[src/rtl/tran_bram_fifo.sv]
// Synchronous FIFO backed by a single simple-dual-port block RAM.
// Occupancy is tracked with an explicit counter. All flags derive from it.
// Read data is registered, so it is valid one cycle after an accepted read.
module tran_bram_fifo #(
  parameter int DATA_WIDTH = 8,
  parameter int DEPTH      = 256,
  parameter int AF_LEVEL   = DEPTH - 4,
  parameter int AE_LEVEL   = 4
) (
  input  logic                     clk_system,
  input  logic                     rst,
  input  logic                     write,
  input  logic [DATA_WIDTH-1:0]    data_in,
  input  logic                     read,
  input  logic                     clear,
  output logic [DATA_WIDTH-1:0]    data_out,
  output logic                     data_valid,
  output logic                     full,
  output logic                     empty,
  output logic                     almost_full,
  output logic                     almost_empty,
  output logic [$clog2(DEPTH):0]   count,
  output logic                     overflow,
  output logic                     underflow
);

  localparam int AW = $clog2(DEPTH);
  localparam int CW = AW + 1;

  logic [DATA_WIDTH-1:0] r_mem [DEPTH];
  logic [AW-1:0]         r_wr_ptr;
  logic [AW-1:0]         r_rd_ptr;
  logic [CW-1:0]         r_count;
  logic [DATA_WIDTH-1:0] r_data_out;
  logic                  r_data_valid;
  logic                  r_overflow;
  logic                  r_underflow;

  logic w_flush;
  logic w_rd_req_ok;
  logic w_rd_acc;
  logic w_wr_acc;
  logic w_full;
  logic w_empty;

  // Flags come straight from the occupancy counter.
  assign w_full       = (r_count == CW'(DEPTH));
  assign w_empty      = (r_count == '0);
  assign full         = w_full;
  assign empty        = w_empty;
  assign almost_full  = (r_count >= CW'(AF_LEVEL));
  assign almost_empty = (r_count <= CW'(AE_LEVEL));
  assign count        = r_count;
  assign data_out     = r_data_out;
  assign data_valid   = r_data_valid;
  assign overflow     = r_overflow;
  assign underflow    = r_underflow;

  // rst and clear both block any transfer in their cycle.
  // A full FIFO still takes a write when a read frees a slot on the same edge.
  assign w_flush     = rst | clear;
  assign w_rd_req_ok = read && !w_empty;
  assign w_rd_acc    = w_rd_req_ok && !w_flush;
  assign w_wr_acc    = write && (!w_full || w_rd_req_ok) && !w_flush;

  // RAM write port. The RAM has no reset, so the array stays inferable as block RAM.
  always_ff @(posedge clk_system) begin
    if (w_wr_acc) begin
      r_mem[r_wr_ptr] <= data_in;
    end
  end

  // RAM read port with registered output. The value holds unless a read is accepted.
  always_ff @(posedge clk_system) begin
    if (w_flush) begin
      r_data_out <= '0;
    end else if (w_rd_acc) begin
      r_data_out <= r_mem[r_rd_ptr];
    end
  end

  // Pointers, occupancy, the read-valid strobe and the sticky error flags.
  always_ff @(posedge clk_system) begin
    if (w_flush) begin
      r_wr_ptr     <= '0;
      r_rd_ptr     <= '0;
      r_count      <= '0;
      r_data_valid <= 1'b0;
      r_overflow   <= 1'b0;
      r_underflow  <= 1'b0;
    end else begin
      r_data_valid <= w_rd_acc;
      if (w_wr_acc) begin
        r_wr_ptr <= r_wr_ptr + AW'(1);
      end
      if (w_rd_acc) begin
        r_rd_ptr <= r_rd_ptr + AW'(1);
      end
      case ({w_wr_acc, w_rd_acc})
        2'b10:   r_count <= r_count + CW'(1);
        2'b01:   r_count <= r_count - CW'(1);
        default: r_count <= r_count;
      endcase
      if (write && !w_wr_acc) begin
        r_overflow <= 1'b1;
      end
      if (read && w_empty) begin
        r_underflow <= 1'b1;
      end
    end
  end

endmodule

[config.mk]
export PLATFORM = asap7
export DESIGN_NAME = tran_bram_fifo
export DESIGN_NICKNAME = d
export VERILOG_FILES = /design/src/rtl/tran_bram_fifo.sv
export SDC_FILE = /design/constraint.sdc
export NUM_CORES = 2
export LEC_CHECK = 0
export ABC_AREA = 1
export ABC_CLOCK_PERIOD_IN_PS = 377
export BUFFER_PORTS_ARGS = -buffer_cell BUFx4_ASAP7_75t_R
export CAP_MARGIN = 20
export CORE_MARGIN = 1.5
export CORE_UTILIZATION = 55
export CORNER = BC
export CTS_CLUSTER_DIAMETER = 15
export DETAILED_ROUTE_END_ITERATION = 8
export GPL_ROUTABILITY_DRIVEN = 1
export PLACE_DENSITY = 0.84
export SYNTH_ARGS = -nofsm -noshare
export SYNTH_HDL_FRONTEND = slang
export SYNTH_SLANG_ARGS = --single-unit
[constraint.sdc]
# times in ps, capacitances in fF
create_clock -name clk_system -period 377 [get_ports clk_system]
set_input_delay 18.85 -clock clk_system [delete_from_list [all_inputs] [get_ports clk_system]]
set_output_delay 18.85 -clock clk_system [all_outputs]
set_load 3 [all_outputs]
==> results by group <==
Synth
  • Syn Inst Count: 11400
  • Synth Warn #: 1
  • Compound-Gate Fraction of Synth Area: 0.3006
  • Yosys top cell area share: 0.4175
  • Post-synthesis simple-gate area fraction: 0.1966
  • Largest family of logic cells by synthesized area: compound AO/OA/AOI/OAI gates
  • XOR/XNOR Fraction of Synth Area: 0.0007712
  • Yosys top cell by area: DFFHQNx1
  • Most frequent cell after synthesis: AO21x1
  • Post-synthesis sequential area ratio: 0.4175
  • Syn Area/Cell: 0.1277 um2
  • Yosys cell types: 41
  • Post-Syn Area: 1456 um2
  • Top cells by area, synth: DFFHQNx1, AO21x1, NOR2x1
  • Ys async rst share: 0
  • Synth top cells by count: AO21x1, DFFHQNx1, NOR2x1
  • Top_reg_cell synth: DFFHQNx1
  • Seq cells post-synth: 2084
  • Post-Syn Nets: 11420
  • Post-synthesis adder-cell area fraction: 0.0002804

Worst setup path
  • Critical path required time: 451 ps
  • Setup CP Type: register to register
  • CP max FO: 85
  • WP data arrival: 489 ps
  • Crit start category: register
  • Nature of the critical path endpoint: register

Floorplan
  • Std cell rows: 190
  • Starting density of the core: 0.5520
  • Die width: 54.45 um
  • Num ports: 37
  • Die height: 54.45 um
  • Core ar.: 2637 um2
  • Die ar.: 2964 um2

STA
  • Setup violators final: 8
  • Fin crit share: 1.102
  • Fmax: 2408 MHz
  • Max-slew violation total from the final report: 44
  • Fin crit period: 415.4 ps
  • Setup TNS: -158.5 ps
  • Clock skew: 17.69 ps
  • Final Worst Setup Slack: -38.35 ps
  • Slew at the pin closest to its max-slew limit: 371.5 ps
  • Final Hold Fails: 0
  • Slew margin rel.: -0.1610

Finish
  • Diode count: 0
  • Post-Layout Cell Count: 11430
  • Fill cell count: 11830
  • Share of cells above drive strength 1: 0.1574
  • Fin nets: 10790
  • Area Overhead vs Synth: 0.9654%

Global routing
  • Global-route wire length before repair: 49.84 mm
  • GRT Overall Usage: 0.1309
  • Largest net degree at the start of global routing: 170
  • Vias in the first global route: 87290
  • Overflow left after global routing: 0

CTS
  • CTS Buf Count: 99
  • Htree depth: 3
  • Clock sink count: 2084
  • Worst-Skew Late Latency: 92 ps
  • CTS clk-pin slew, worst paths: 15 ps
  • Max clock buf depth: 3
  • CTS tree: done
  • CTS Root Cell: BUFx16f

Pwr
  • Psw: 3.431 mW
  • Sequential Power Share: 0.511
  • Pwr Density: 11140 nW/um2
  • Net Sw Frac: 0.2096
  • Maximum vdd ir drop: 6836 uV
  • Share of total power in combinational logic: 0.032
  • Clock power share: 0.457
  • P_int: 12.94 mW
  • Leak: 1043 nW

Placement
  • IO Port Bufs: 36
  • Inst Count DP: 11200
  • Final GP Congestion: 0.5988
  • Pre-CTS setup slack: 11.93 ps
  • Dpl hpwl: 20.80 mm

Run status
  • Status: complete, but fails checks
  • Failing checks: max-slew violations, negative setup slack

Drt
  • Wire length per cell: 2.939 um
  • Routed wl M3: 16.75 mm
  • Vias: 98680
  • Post-Route WL: 33.61 mm
  • DR pass1 iterations: 5
  • Post-DRT Antenna Nets: 0
  • DR vias/cell: 8.631
  • M4 wire length: 5.106 mm
  • DRC Markers: 0
  • Iter 0 DRT Violations: 2114
  • WL M2: 10.78 mm

Min path
  • Min-Delay Path Class: primary input to register

Run
  • Max_cap viols: 0
-- power groups by stage --
stage | combinational (mW) | clock (mW) | sequential (mW)
detailed placement | 0.503 | 0 | 8.68
global route | 0.536 | 7.67 | 8.36
global placement | 0.499 | 0 | 8.68
finish | 0.523 | 7.48 | 8.37
floorplan | 0.411 | 0 | 8.68
CTS | 0.515 | 7.45 | 8.39
-- layout make-up --
cell class | count | area, um2 | area share
tap | 572 | 16.68 | 0.01135
multi-input combinational | 7726 | 725.6 | 0.4937
clock inverter | 28 | 3.660 | 0.002490
clock buffer | 159 | 55.45 | 0.03773
inverter | 490 | 21.74 | 0.01479
sequential | 2084 | 607.8 | 0.4136
timing repair buffer | 375 | 38.84 | 0.02643
-- state kept, by name (all words and copies together) (netlist names) --
name,count
underflow,1
overflow,1
r_wr_ptr,8
r_rd_ptr,8
r_mem,2048
data_out,8
count,9
data_valid,1
-- per-stage QoR --
step           cell area [um2]  hold slack (ps)  power [mW]    util
6_report                  1470            13.79       16.37  0.5573
5_1_grt                   1470            9.366       16.56  0.5573
4_1_cts                   1469           0.9996       16.35  0.5570
3_5_place_dp              1407            43.67       9.186  0.5336
3_3_place_gp              1407            43.86       9.180  0.5336
2_1_floorplan             1456            34.66       9.090       -
-- cell families (layout without fill, tap and decap cells) --
family                     Yosys count  count (layout)
AOI/OAI and AO/OA                 4519            4519
xor gates and xnor gates             7               7
adders and majority gates            2               2
buffers and inverters             1593            1052
DFF                               2084            2084
and+or+nand+nor                   3198            3198
-- layout by cell type, fill, tap and decap left out, types with 13 or more instances in the layout --
cell type / instances
AO21x1: 2927
DFFHQNx1: 2078
NOR2x1: 1912
NAND2x1: 849
OA21x2: 807
INVx1: 473
AOI21x1: 331
BUFx3: 210
OAI21x1: 187
AND3x1: 179
AND2x2: 130
BUFx24: 107
AO221x1: 97
BUFx6f: 88
NAND2x2: 63
AO21x2: 60
BUFx2: 49
AOI221x1: 40
BUFx4: 36
AOI211x1: 23
BUFx4f: 18
INVx3: 16
BUFx12: 16
OA211x2: 14
OAI22x1: 14
INVx2: 13
-- critical path: stages (launching register included) --
cell,delay [ps]
DFFHQNx3,62
BUFx24,29
AO21x1,55
AO21x1,18
NAND2x1,11
OAI21x1,9
NOR2x1,17
OAI21x1,11
NAND2x1,12
NOR2x1,12
NAND2x1,17
AOI21x1,13
AOI21x1,11
-- per-layer routing --
| layer | global-route usage | part of all wire | up-vias |
|---|---|---|---|
| M4 | 0.03558 | 0.15 | 593 |
| M5 | 0.02531 | 0.028 | 16 |
| M2 | 0.2975 | 0.32 | 53930 |
| M3 | 0.2770 | 0.50 | 7619 |
| M6 | 0 | 0.00060 | 0 |
| M7 | 0 | 0 | - |
| M1 | - | - | 36530 |
-- worst paths after layout --
check | start | to | slack (ps) | depth (start not counted)
worst min register to register | r_mem[89][7]$_DFFE_PP_ | r_mem[89][7]$_DFFE_PP_ | 44 | 2
worst max-delay path | r_rd_ptr[0]$_SDFFE_PP0P_ | data_out[7]$_SDFFE_PP0P_ | -38 | 12
worst min-delay path | data_in[0] | r_mem[79][0]$_DFFE_PP_ | 14 | 5
worst max register to register | r_rd_ptr[0]$_SDFFE_PP0P_ | data_out[7]$_SDFFE_PP0P_ | -38 | 12
-- repair_timing --
action	4_1_cts	5_1_grt
endpoints found under the hold margin	375	0
hold buffers	38	0
setup endpoints to repair	0	8
setup buffers	0	4
resized for setup	0	1
Note: power is estimated with default switching activity, not from simulation.
